**config.mk**
```make
export PLATFORM = asap7
export DESIGN_NAME = target_cmd_decoder
export DESIGN_NICKNAME = d
export VERILOG_FILES = /design/src/rtl/target_cmd_pkg.sv /design/src/rtl/target_cmd_decoder_uart_rx.sv /design/src/rtl/target_cmd_decoder.sv
export SDC_FILE = /design/constraint.sdc
export NUM_CORES = 1
export LEC_CHECK = 0
export BUFFER_PORTS_ARGS = -buffer_cell BUFx2_ASAP7_75t_R
export CORE_MARGIN = 2
export CORE_UTILIZATION = 45
export CORNER = BC
export CTS_CLUSTER_SIZE = 12
export DETAILED_ROUTE_END_ITERATION = 8
export GPL_TIMING_DRIVEN = 0
export SLEW_MARGIN = 20
export SYNTH_ARGS = -nofsm -noshare
export SYNTH_HDL_FRONTEND = slang
export SYNTH_SLANG_ARGS = --single-unit
```
**constraint.sdc**
```tcl
# times in ps, capacitances in fF
create_clock -name clk -period 250 [get_ports clk]
set_input_delay 12.5 -clock clk [delete_from_list [all_inputs] [get_ports clk]]
set_output_delay 12.5 -clock clk [all_outputs]
set_load 2 [all_outputs]
```
**src/rtl/target_cmd_pkg.sv**
```systemverilog
// Shared types and defaults for the ground-link target command decoder.
// Parser/UART state encodings, frame markers and payload sizing.
package target_cmd_pkg;

  typedef enum logic [2:0] {
    ST_IDLE,
    ST_MODE,
    ST_PAYLOAD,
    ST_CHK,
    ST_LSTOP,
    ST_SSTOP
  } parse_st_t;

  typedef enum logic [1:0] {
    RX_IDLE,
    RX_START,
    RX_DATA,
    RX_STOP
  } rx_st_t;

  localparam logic [7:0] START_BYTE_DEF = 8'h0A;
  localparam logic [7:0] STOP_BYTE_DEF  = 8'h08;
  localparam int MODE_SETPOINT_BIT = 7;

  function automatic int payload_bytes(
    input int n_ch,
    input int ch_w
  );
    return n_ch * ch_w / 8;
  endfunction

endpackage

```
**src/rtl/target_cmd_decoder_uart_rx.sv**
```systemverilog
// 8N1 UART receiver with 2-flop synchroniser and mid-bit sampling.
// Start bit is re-checked at half a bit to reject line glitches.
module uart_rx_core
  import target_cmd_pkg::*;
#(
  parameter int CLK_HZ = 50_000_000,
  parameter int BAUD   = 115200
) (
  input  logic       clk,
  input  logic       rst,
  input  logic       rxd,
  output logic [7:0] rx_byte,
  output logic       byte_valid,
  output logic       rx_ferr
);

  localparam int DIV  = CLK_HZ / BAUD;
  localparam int HALF = DIV / 2;
  localparam int CW   = $clog2(DIV) + 1;

  logic          rx_s1;
  logic          rx_s2;
  logic          rx_prev;
  rx_st_t        st;
  logic [CW-1:0] cnt;
  logic [2:0]    bitn;
  logic [7:0]    sh;

  always_ff @(posedge clk) begin
    if (rst) begin
      rx_s1      <= 1'b1;
      rx_s2      <= 1'b1;
      rx_prev    <= 1'b1;
      st         <= RX_IDLE;
      cnt        <= '0;
      bitn       <= '0;
      sh         <= '0;
      rx_byte    <= '0;
      byte_valid <= 1'b0;
      rx_ferr    <= 1'b0;
    end else begin
      rx_s1      <= rxd;
      rx_s2      <= rx_s1;
      rx_prev    <= rx_s2;
      byte_valid <= 1'b0;
      rx_ferr    <= 1'b0;
      unique case (st)
        RX_IDLE: begin
          if (rx_prev && !rx_s2) begin
            st  <= RX_START;
            cnt <= '0;
          end
        end
        RX_START: begin
          if (cnt == CW'(HALF - 1)) begin
            cnt  <= '0;
            bitn <= '0;
            st   <= rx_s2 ? RX_IDLE : RX_DATA;
          end else begin
            cnt <= cnt + CW'(1);
          end
        end
        RX_DATA: begin
          if (cnt == CW'(DIV - 1)) begin
            cnt <= '0;
            sh  <= {rx_s2, sh[7:1]};
            if (bitn == 3'd7) begin
              st <= RX_STOP;
            end else begin
              bitn <= bitn + 3'd1;
            end
          end else begin
            cnt <= cnt + CW'(1);
          end
        end
        RX_STOP: begin
          if (cnt == CW'(DIV - 1)) begin
            cnt <= '0;
            st  <= RX_IDLE;
            if (rx_s2) begin
              rx_byte    <= sh;
              byte_valid <= 1'b1;
            end else begin
              rx_ferr <= 1'b1;
            end
          end else begin
            cnt <= cnt + CW'(1);
          end
        end
        default: st <= RX_IDLE;
      endcase
    end
  end

endmodule

```
**src/rtl/target_cmd_decoder.sv**
```systemverilog
// Ground-link command decoder: legacy action frames and checksummed
// setpoint frames, published atomically to the PID stage.
module target_cmd_decoder
  import target_cmd_pkg::*;
#(
  parameter int         CLK_HZ      = 50_000_000,
  parameter int         BAUD        = 115200,
  parameter int         N_CH        = 4,
  parameter int         CH_W        = 16,
  parameter logic [7:0] START_BYTE  = START_BYTE_DEF,
  parameter logic [7:0] STOP_BYTE   = STOP_BYTE_DEF,
  parameter int         TIMEOUT_CYC = 1_000_000
) (
  input  logic                 clk,
  input  logic                 rst,
  input  logic                 RxD,
  output logic                 target_renew,
  output logic [N_CH*CH_W-1:0] target_data,
  output logic                 action_valid,
  output logic [6:0]           action_code,
  output logic                 err_chk,
  output logic                 err_frame,
  output logic                 err_timeout,
  output logic [7:0]           err_cnt,
  output logic                 rx_busy
);

  localparam int N_BYTES = payload_bytes(N_CH, CH_W);
  localparam int DW      = N_CH * CH_W;
  localparam int IW      = $clog2(N_BYTES + 1);
  localparam int TW      = $clog2(TIMEOUT_CYC + 1);

  logic [7:0]    rx_byte;
  logic          byte_valid;
  logic          rx_ferr;

  parse_st_t     state;
  logic [DW-1:0] shadow;
  logic [6:0]    shadow_code;
  logic [7:0]    chk;
  logic [IW-1:0] idx;
  logic [TW-1:0] tmo_cnt;

  uart_rx_core #(
    .CLK_HZ (CLK_HZ),
    .BAUD   (BAUD)
  ) u_rx (
    .clk        (clk),
    .rst        (rst),
    .rxd        (RxD),
    .rx_byte    (rx_byte),
    .byte_valid (byte_valid),
    .rx_ferr    (rx_ferr)
  );

  assign rx_busy = (state != ST_IDLE);

  always_ff @(posedge clk) begin
    if (rst) begin
      state        <= ST_IDLE;
      shadow       <= '0;
      shadow_code  <= '0;
      chk          <= '0;
      idx          <= '0;
      tmo_cnt      <= '0;
      target_renew <= 1'b0;
      target_data  <= '0;
      action_valid <= 1'b0;
      action_code  <= '0;
      err_chk      <= 1'b0;
      err_frame    <= 1'b0;
      err_timeout  <= 1'b0;
      err_cnt      <= '0;
    end else begin
      // pulses from the previous cycle feed the saturating counter
      if ((err_chk || err_frame || err_timeout) && err_cnt != 8'hFF) begin
        err_cnt <= err_cnt + 8'd1;
      end
      target_renew <= 1'b0;
      action_valid <= 1'b0;
      err_chk      <= 1'b0;
      err_frame    <= 1'b0;
      err_timeout  <= 1'b0;

      if (byte_valid) begin
        tmo_cnt <= '0;
        unique case (state)
          ST_IDLE: begin
            if (rx_byte == START_BYTE) state <= ST_MODE;
          end
          ST_MODE: begin
            if (!rx_byte[MODE_SETPOINT_BIT]) begin
              shadow_code <= rx_byte[6:0];
              state       <= ST_LSTOP;
            end else begin
              chk   <= rx_byte;
              idx   <= '0;
              state <= ST_PAYLOAD;
            end
          end
          ST_PAYLOAD: begin
            shadow[{idx, 3'b000} +: 8] <= rx_byte;
            chk <= chk ^ rx_byte;
            if (idx == IW'(N_BYTES - 1)) begin
              state <= ST_CHK;
            end else begin
              idx <= idx + IW'(1);
            end
          end
          ST_CHK: begin
            if (rx_byte != chk) begin
              err_chk <= 1'b1;
              state   <= ST_IDLE;
            end else begin
              state <= ST_SSTOP;
            end
          end
          ST_LSTOP: begin
            if (rx_byte == STOP_BYTE) begin
              action_code  <= shadow_code;
              action_valid <= 1'b1;
            end else begin
              err_frame <= 1'b1;
            end
            state <= ST_IDLE;
          end
          ST_SSTOP: begin
            if (rx_byte == STOP_BYTE) begin
              target_data  <= shadow;
              target_renew <= 1'b1;
            end else begin
              err_frame <= 1'b1;
            end
            state <= ST_IDLE;
          end
          default: state <= ST_IDLE;
        endcase
      end else if (rx_ferr) begin
        err_frame <= 1'b1;
        state     <= ST_IDLE;
        tmo_cnt   <= '0;
      end else if (state != ST_IDLE) begin
        if (tmo_cnt == TW'(TIMEOUT_CYC - 1)) begin
          err_timeout <= 1'b1;
          state       <= ST_IDLE;
          tmo_cnt     <= '0;
        end else begin
          tmo_cnt <= tmo_cnt + TW'(1);
        end
      end
    end
  end

endmodule
```
==> results of run 1 <==
## worst paths after layout
kind | start | end | slack [ps]
max reg2reg | state[1] | shadow[7] | 20
min | rst | shadow[8] | 7
min reg2reg | u_rx.rx_s1 | u_rx.rx_s2 | 29
max | state[1] | shadow[7] | 20
## layout by cell type (no fill, tap or decap), types with 2 or more instances in the layout
cell type | netlist | routed
XOR2x2_ASAP7_75t_R | 4 | 4
AO21x1_ASAP7_75t_R | 9 | 9
NOR2x1_ASAP7_75t_R | 23 | 23
OA211x2_ASAP7_75t_R | 154 | 154
INVx2_ASAP7_75t_R | 2 | 2
AND5x1_ASAP7_75t_R | 2 | 2
OA21x2_ASAP7_75t_R | 37 | 37
BUFx12_ASAP7_75t_R | 0 | 5
AOI211x1_ASAP7_75t_R | 25 | 25
BUFx3_ASAP7_75t_R | 22 | 22
OA31x2_ASAP7_75t_R | 4 | 4
NAND2x1_ASAP7_75t_R | 177 | 177
AND4x1_ASAP7_75t_R | 11 | 11
BUFx4f_ASAP7_75t_R | 3 | 12
OR2x2_ASAP7_75t_R | 11 | 11
AND3x1_ASAP7_75t_R | 32 | 32
BUFx4_ASAP7_75t_R | 0 | 3
XNOR2x2_ASAP7_75t_R | 14 | 14
NOR3x1_ASAP7_75t_R | 3 | 3
INVx1_ASAP7_75t_R | 136 | 136
BUFx6f_ASAP7_75t_R | 8 | 8
AOI21x1_ASAP7_75t_R | 12 | 12
BUFx8_ASAP7_75t_R | 0 | 26
OR3x1_ASAP7_75t_R | 31 | 31
OR4x1_ASAP7_75t_R | 22 | 22
OAI21x1_ASAP7_75t_R | 12 | 12
AO32x1_ASAP7_75t_R | 3 | 3
OR5x1_ASAP7_75t_R | 7 | 7
BUFx12f_ASAP7_75t_R | 6 | 6
BUFx2_ASAP7_75t_R | 46 | 147
DFFHQNx1_ASAP7_75t_R | 226 | 226
AND2x2_ASAP7_75t_R | 19 | 19
NAND3x1_ASAP7_75t_R | 2 | 2
## report_power, final
part | internal (mW) | leakage, nW | switching [mW]
Combinational | 0.0158 | 71.1 | 0.0341
Sequential | 1.37 | 37.2 | 0.00278
Clock | 0.753 | 6.50 | 0.512
## critical path: cells and delay by family (launching register included)
kind / cells / cell delay [ps]
buf+inv: 3 / 80
compound gates: 1 / 20
flops: 1 / 52
simple gates: 3 / 60
## logic make-up after synthesis
kind of cell	after synthesis	share of synthesized area
flip-flops	226	0.451
AO/OA/AOI/OAI	260	0.216
XOR/XNOR	18	0.0198
buffers and inverters	223	0.0988
AND/OR/NAND/NOR	342	0.215
## registers in the layout, indices dropped and copies added, names as in the netlist, 4 cells and up
register and flops:
u_rx.sh 8, shadow 64, tmo_cnt 20, target_data 64
shadow_code 7, err_cnt 8, chk 8, u_rx.cnt 10
u_rx.rx_byte 8, action_code 7, idx 4
## per-layer routing
layer  vias to the layer above  track usage  share of wire  wire length [um]
M4                          91       0.0141          0.057               168
M6                           0            0              0                 0
M7                           -            0              0                 0
M1                        3873            -              -                 -
M3                         341        0.151           0.49              1450
M2                        5091        0.169           0.43              1260
M5                           0       0.0138          0.026                76
## timing repair
action / CTS / global route
hold buffers: 8 / 0
resized for setup: 0 / 0
setup endpoints to repair: 0 / 0
setup buffers: 0 / 0
hold endpoints to repair: 27 / 0
## cell type report
type | count | share of cell area
inverters | 138 | 0.0369
repair buffers | 95 | 0.0421
clock inverters | 2 | 0.00106
multi-input cells | 620 | 0.400
clock buffers | 49 | 0.0456
flip-flops and latches | 226 | 0.400
plain buffers | 85 | 0.0509
well taps | 132 | 0.0234
## metrics by stage
stage	cells	hold slack [ps]	instance area [um2]	power (mW)
2_1_floorplan	1069	17.1	146	1.45
3_3_place_gp	1288	28.7	156	1.46
3_5_place_dp	1288	28.8	156	1.46
4_1_cts	1347	2.63	165	2.70
5_1_grt	1347	3.21	165	2.75
6_report	1347	6.71	165	2.68
==> qor.tcl, run 1 <==
set qor(clk-insertion-delay-late_ps) 74
set qor(cts_tree) {built}
set qor(critPathMaxStageDelay_ps) 52
set qor(cp_data_arrival_time_ps) 293
set qor(std_cell_rows) 66
set qor(rsz0062_at_grt) {no}
set qor(relative_slew_margins) 0.808
set qor(post-synth-top-area-fraction) 0.451
set qor(synth_area_per_cell_um2) 0.137
set qor(effective_utilization_at_floorplan) 0.457
set qor(regArea_um2) 65.9
set qor(area_delta_synth_final_pct) 12.6
set qor(layout_worst_path_cycle_share) 0.920
set qor(grt_start_max_net_pins) 14
set qor(syn_nets) 1072
set qor(detailed_route_drc_error_count) 0
set qor(post_detailed_route_count_of_antenna_violating_nets) 0
set qor(clk_path_buf_depth) 3
set qor(dr.first_iter.drc_count) 286
set qor(drv_cap) 0
set qor(grt-ovfl-total) 0
set qor(drv_slew) 0
set qor(syn_inst) 1069
set qor(critical_path.cell_chain) {INVx1, AND4x1, BUFx3, NAND2x1, BUFx2, NAND2x1, OA211x2}
set qor(final.setup.tns_ps) 0
set qor(routed_vias_inst) 6.98
set qor(finalWorstPathRequiredPeriod_ps) 230
set qor(power.density_nw_per_um2) 16300
set qor(crit_path_frequent_cell) {NAND2x1_ASAP7_75t_R}
set qor(synth.top_cells.by_count) {DFFHQNx1_ASAP7_75t_R, NAND2x1_ASAP7_75t_R, OA211x2_ASAP7_75t_R}
set qor(final_critical_path_setup_slack_ps) 20.1
set qor(ys_seq_elements) 226
set qor(dieWidth_um) 22.0
set qor(finalHoldViolations) 0
set qor(finalSetupViolations) 0
set qor(setup.worst_path.end_class) {register}
set qor(num-nets-final) 1197
set qor(htreeDepth) 1
set qor(grt_pass1_wl_um) 4610
set qor(synthesis.area_um2) 146
set qor(die-area_um2) 485
set qor(total_area_of_multi_input_combinational_cells_um2) 65.8
set qor(postSynth.topFlopCell) {DFFHQNx1_ASAP7_75t_R}
set qor(worst_hold_path.num_cells) 5
set qor(worst-endpoint-required_ps) 313
set qor(boundaryPins) 88
set qor(n_antenna_cell) 0
set qor(fillCellCount) 1637
set qor(worst_clock_skew_ps) 5.83
set qor(tightest_slew_ps) 61.6
set qor(r2r_cells) 7
set qor(detail_route.wirelength_um) 2960
set qor(route.detailed.wl_per_inst_um) 2.20
set qor(fmax_ghz) 4.35
set qor(kind_of_start_point_of_the_critical_path) {register}
set qor(via_count) 9396
set qor(timing.critical_path.slowest_stage_cell) {DFFHQNx1_ASAP7_75t_R}
set qor(numClockSinks) 226
set qor(holdCritPathClass) {in2reg}
set qor(globalplace.congestion) 0.545
set qor(tritoncts.num_buffers) 28
set qor(detailed_place_hpwl_um) 2130
set qor(finalCoreUtilization) 0.515
set qor(grtUsageTotal) 0.0721
set qor(run_status) {finished clean}
set qor(cts_root_buffer) {BUFx4_ASAP7_75t_R}
set qor(postSynth.asyncResetShare) 0
set qor(power_leakage_nw) 115
set qor(netlist.top_cell.by_area) {DFFHQNx1_ASAP7_75t_R}
set qor(number_of_global_route_vias_before_repair) 8836
set qor(floorplan.core_area_um2) 319
set qor(vdd_drop_max_uv) 4370
set qor(clkTransAtPathRegs_ps) 12
set qor(synth.yosys.warnings) 1
set qor(die_h_um) 22.0
set qor(post_synth_main_area_contributors) {DFFHQNx1_ASAP7_75t_R, OA211x2_ASAP7_75t_R, NAND2x1_ASAP7_75t_R, INVx1_ASAP7_75t_R, AOI211x1_ASAP7_75t_R}
set qor(netlist-cell-type-count) 36
set qor(dr.pass1.iters) 4
set qor(worst_path_class_setup) {reg2reg}
set qor(dp_worst_setup_slack_ps) 18.2
set qor(ratio_of_cells_with_drive_above_1_in_the_final_layout) 0.393
set qor(synth_most_common_cell) {DFFHQNx1_ASAP7_75t_R}
set qor(worst-path-max-fanout) 10
set qor(io_buffer_count) 87
set qor(sequential_area_share_after_synthesis) 0.451
Power figures use the tool's default switching activity.
==> inputs of run 2 (changes only) <==
Settings changed: CORE_MARGIN 2 to 1.2, RECOVER_POWER from default to 25.
==> run 2 against run 1 <==
Largest power group unchanged. Wire length down 3.1%. Cell area shrank 0.85%. Total power fell by 6.4%. Combinational power is 0.8% higher. Sequential share of layout area grew 0.34 points. Critical path depth is the same. Global-route usage increased by 1.0 points. Largest cell class unchanged. Sequential power about the same.
==> qor.tcl, run 2 (same netlist as run 1, synthesis figures left out) <==
set qor(finalWorstPathRequiredPeriod_ps) 229 ;# -0.604 ps
set qor(post_cts_resized) 0 ;# unchanged
set qor(vdd_drop_max_uv) 3810 ;# -13%
set qor(run_status) {finished clean}
set qor(worst_path_class_setup) {reg2reg}
set qor(rsz0062_at_grt) {no}
set qor(placedInstanceArea_um2) 156 ;# unchanged
set qor(critPathMaxStageDelay_ps) 37 ;# -15 ps
set qor(relative_slew_margins) 0.812 ;# +0.00444
set qor(worst_clock_skew_ps) 6.31 ;# +0.474 ps
set qor(n_antenna_cell) 0 ;# unchanged
set qor(final.setup.tns_ps) 0 ;# unchanged
set qor(finalSetupViolations) 0 ;# unchanged
set qor(grtUsageTotal) 0.0823 ;# +0.0102
set qor(power_frac_clock) 0.435 ;# -0.036
set qor(kind_of_start_point_of_the_critical_path) {register}
set qor(boundaryPins) 88 ;# unchanged
set qor(effective_utilization_at_floorplan) 0.457 ;# unchanged
set qor(fmax_ghz) 4.36 ;# +0.26%
set qor(cp_data_arrival_time_ps) 292 ;# about the same
set qor(die-area_um2) 417 ;# -14%
set qor(power_leakage_nw) 113 ;# -1.1%
set qor(finalHoldViolations) 0 ;# unchanged
set qor(clk-insertion-delay-late_ps) 73 ;# about the same
set qor(timing.critical_path.slowest_stage_cell) {AND5x2_ASAP7_75t_R}
set qor(io_buffer_count) 87 ;# unchanged
set qor(tritoncts.num_buffers) 27 ;# -3.6%
set qor(postCtsSetupBuffers) 0 ;# unchanged
set qor(via_count) 9391 ;# -0.053%
set qor(route.detailed.wl_per_inst_um) 2.14 ;# -2.6%
set qor(area_delta_synth_final_pct) 11.7
set qor(holdCritPathClass) {in2reg}
set qor(post_detailed_route_count_of_antenna_violating_nets) 0 ;# unchanged
set qor(intPower_mw) 2.00 ;# -6.5%
set qor(number_of_global_route_vias_before_repair) 8757 ;# -0.89%
set qor(grt-ovfl-total) 0 ;# unchanged
set qor(biggestRegsByFlops) {shadow x64, target_data x64, tmo_cnt x20}
set qor(path_delay_family) {buffers and inverters}
set qor(worst-endpoint-required_ps) 313 ;# about the same
set qor(std_cell_rows) 66 ;# unchanged
set qor(stdcell_area_um2) 163 ;# -0.85%
set qor(numClockSinks) 226 ;# unchanged
set qor(dieWidth_um) 20.4 ;# -7.3%
set qor(power.sequential.fraction) 0.545 ;# +0.035
set qor(switching_share) 0.205 ;# +0.00106
set qor(pwr-share-comb) 0.020 ;# about the same
set qor(total_switching_power_mw) 0.516 ;# -5.9%
set qor(num-nets-final) 1196 ;# -0.084%
set qor(worst-path-max-fanout) 10 ;# unchanged
set qor(finalCoreUtilization) 0.511 ;# -0.00438
set qor(power.density_nw_per_um2) 15400 ;# -5.6%
set qor(detail_route.wirelength_um) 2870 ;# -3.1%
set qor(layout_worst_path_cycle_share) 0.917 ;# -0.00242
set qor(drv_cap) 0 ;# unchanged
set qor(tightest_slew_ps) 60.2 ;# -1.42 ps
set qor(detailed_route_drc_error_count) 0 ;# unchanged
set qor(critical_path.cell_chain) {BUFx3, INVx1, AND5x2, AND3x4, BUFx12f, BUFx3, OA211x2}
set qor(routed_vias_inst) 7.01 ;# +0.47%
set qor(die_h_um) 20.4 ;# -7.3%
set qor(final.hold.worst_slack_ps) 9.08 ;# +2.38 ps
set qor(final_cell_mix) {DFFHQNx1_ASAP7_75t_R, NAND2x1_ASAP7_75t_R, OA211x2_ASAP7_75t_R}
set qor(detailed_place_hpwl_um) 2030 ;# -4.8%
set qor(finalPower_mw) 2.51 ;# -6.4%
set qor(floorplan.core_area_um2) 319 ;# unchanged
set qor(clkTransAtPathRegs_ps) 12 ;# about the same
set qor(dr.first_iter.drc_count) 309 ;# +8.0%
set qor(setup.worst_path.end_class) {register}
set qor(cp_num_buf_inv) 4 ;# +1
set qor(clk_path_buf_depth) 3 ;# unchanged
set qor(grt_start_max_net_pins) 13 ;# -1
set qor(htreeDepth) 1 ;# unchanged
set qor(dr.pass1.iters) 4 ;# unchanged
set qor(ratio_of_cells_with_drive_above_1_in_the_final_layout) 0.390 ;# -0.00351
set qor(drv_slew) 0 ;# unchanged
set qor(cts_tree) {built}
set qor(cts_root_buffer) {BUFx4_ASAP7_75t_R}
set qor(globalplace.congestion) 0.528 ;# -3.2%
set qor(crit_path_frequent_cell) {BUFx3_ASAP7_75t_R}
set qor(grt_pass1_wl_um) 4490 ;# -2.6%
set qor(mostFrequentLayoutCell) {DFFHQNx1_ASAP7_75t_R}
[run 2: timing repair]
item,in CTS,in global routing
endpoints found under the setup margin,0,0
hold buffers,8,0
endpoints found under the hold margin,23,0
[run 2: worst paths after layout]
path,end,slack (ps),startpoint,depth (start not counted)
setup / recovery,target_data[13],21,u_rx.rx_byte[3],7
hold / removal,shadow[9],9,rst,5
setup reg to reg,target_data[13],21,u_rx.rx_byte[3],7
hold reg to reg,u_rx.rx_s2,27,u_rx.rx_s1,1
[run 2: power by group through the flow]
stage	Clock, mW	Sequential, mW	Combinational [mW]
after floorplan	0	1.41	0.0371
after global placement	0	1.41	0.0481
after detailed placement	0	1.41	0.0481
after CTS	1.11	1.37	0.0508
after global routing	1.15	1.37	0.0533
final	1.09	1.37	0.0504
[run 2: final cells by class]
| cell class | count | area, um2 |
|---|---|---|
| plain buffers | 85 | 8.37 |
| repair buffers | 95 | 6.93 |
| clock buffers | 44 | 6.28 |
| inverters | 138 | 6.07 |
| flip-flops and latches | 226 | 65.9 |
| well taps | 132 | 3.85 |
| multi-input cells | 620 | 65.8 |
| fillers | 1688 | 156 |
[run 2: per-layer routing]
metal | global-route usage | wire length (um) | share of wire
M2 | 0.195 | 1220 | 0.43
M3 | 0.171 | 1410 | 0.49
M4 | 0.0174 | 170 | 0.059
M5 | 0.0150 | 68 | 0.024
M6 | 0 | 0 | 0
M7 | 0 | 0 | 0
[run 2: through the flow]
stage / std cells / setup WS, ps
floorplan: 1069 / 40.6
global placement: 1288 / 17.6
detailed placement: 1288 / 16.2
CTS: 1340 / 22.2
global route: 1340 / 11.4
finish: 1340 / 20.7
[run 2: tightest hold or removal path, delay by kind of cell]
family          cells  cell delay (ps)
buf+inv             4               64
compound gates      1               10
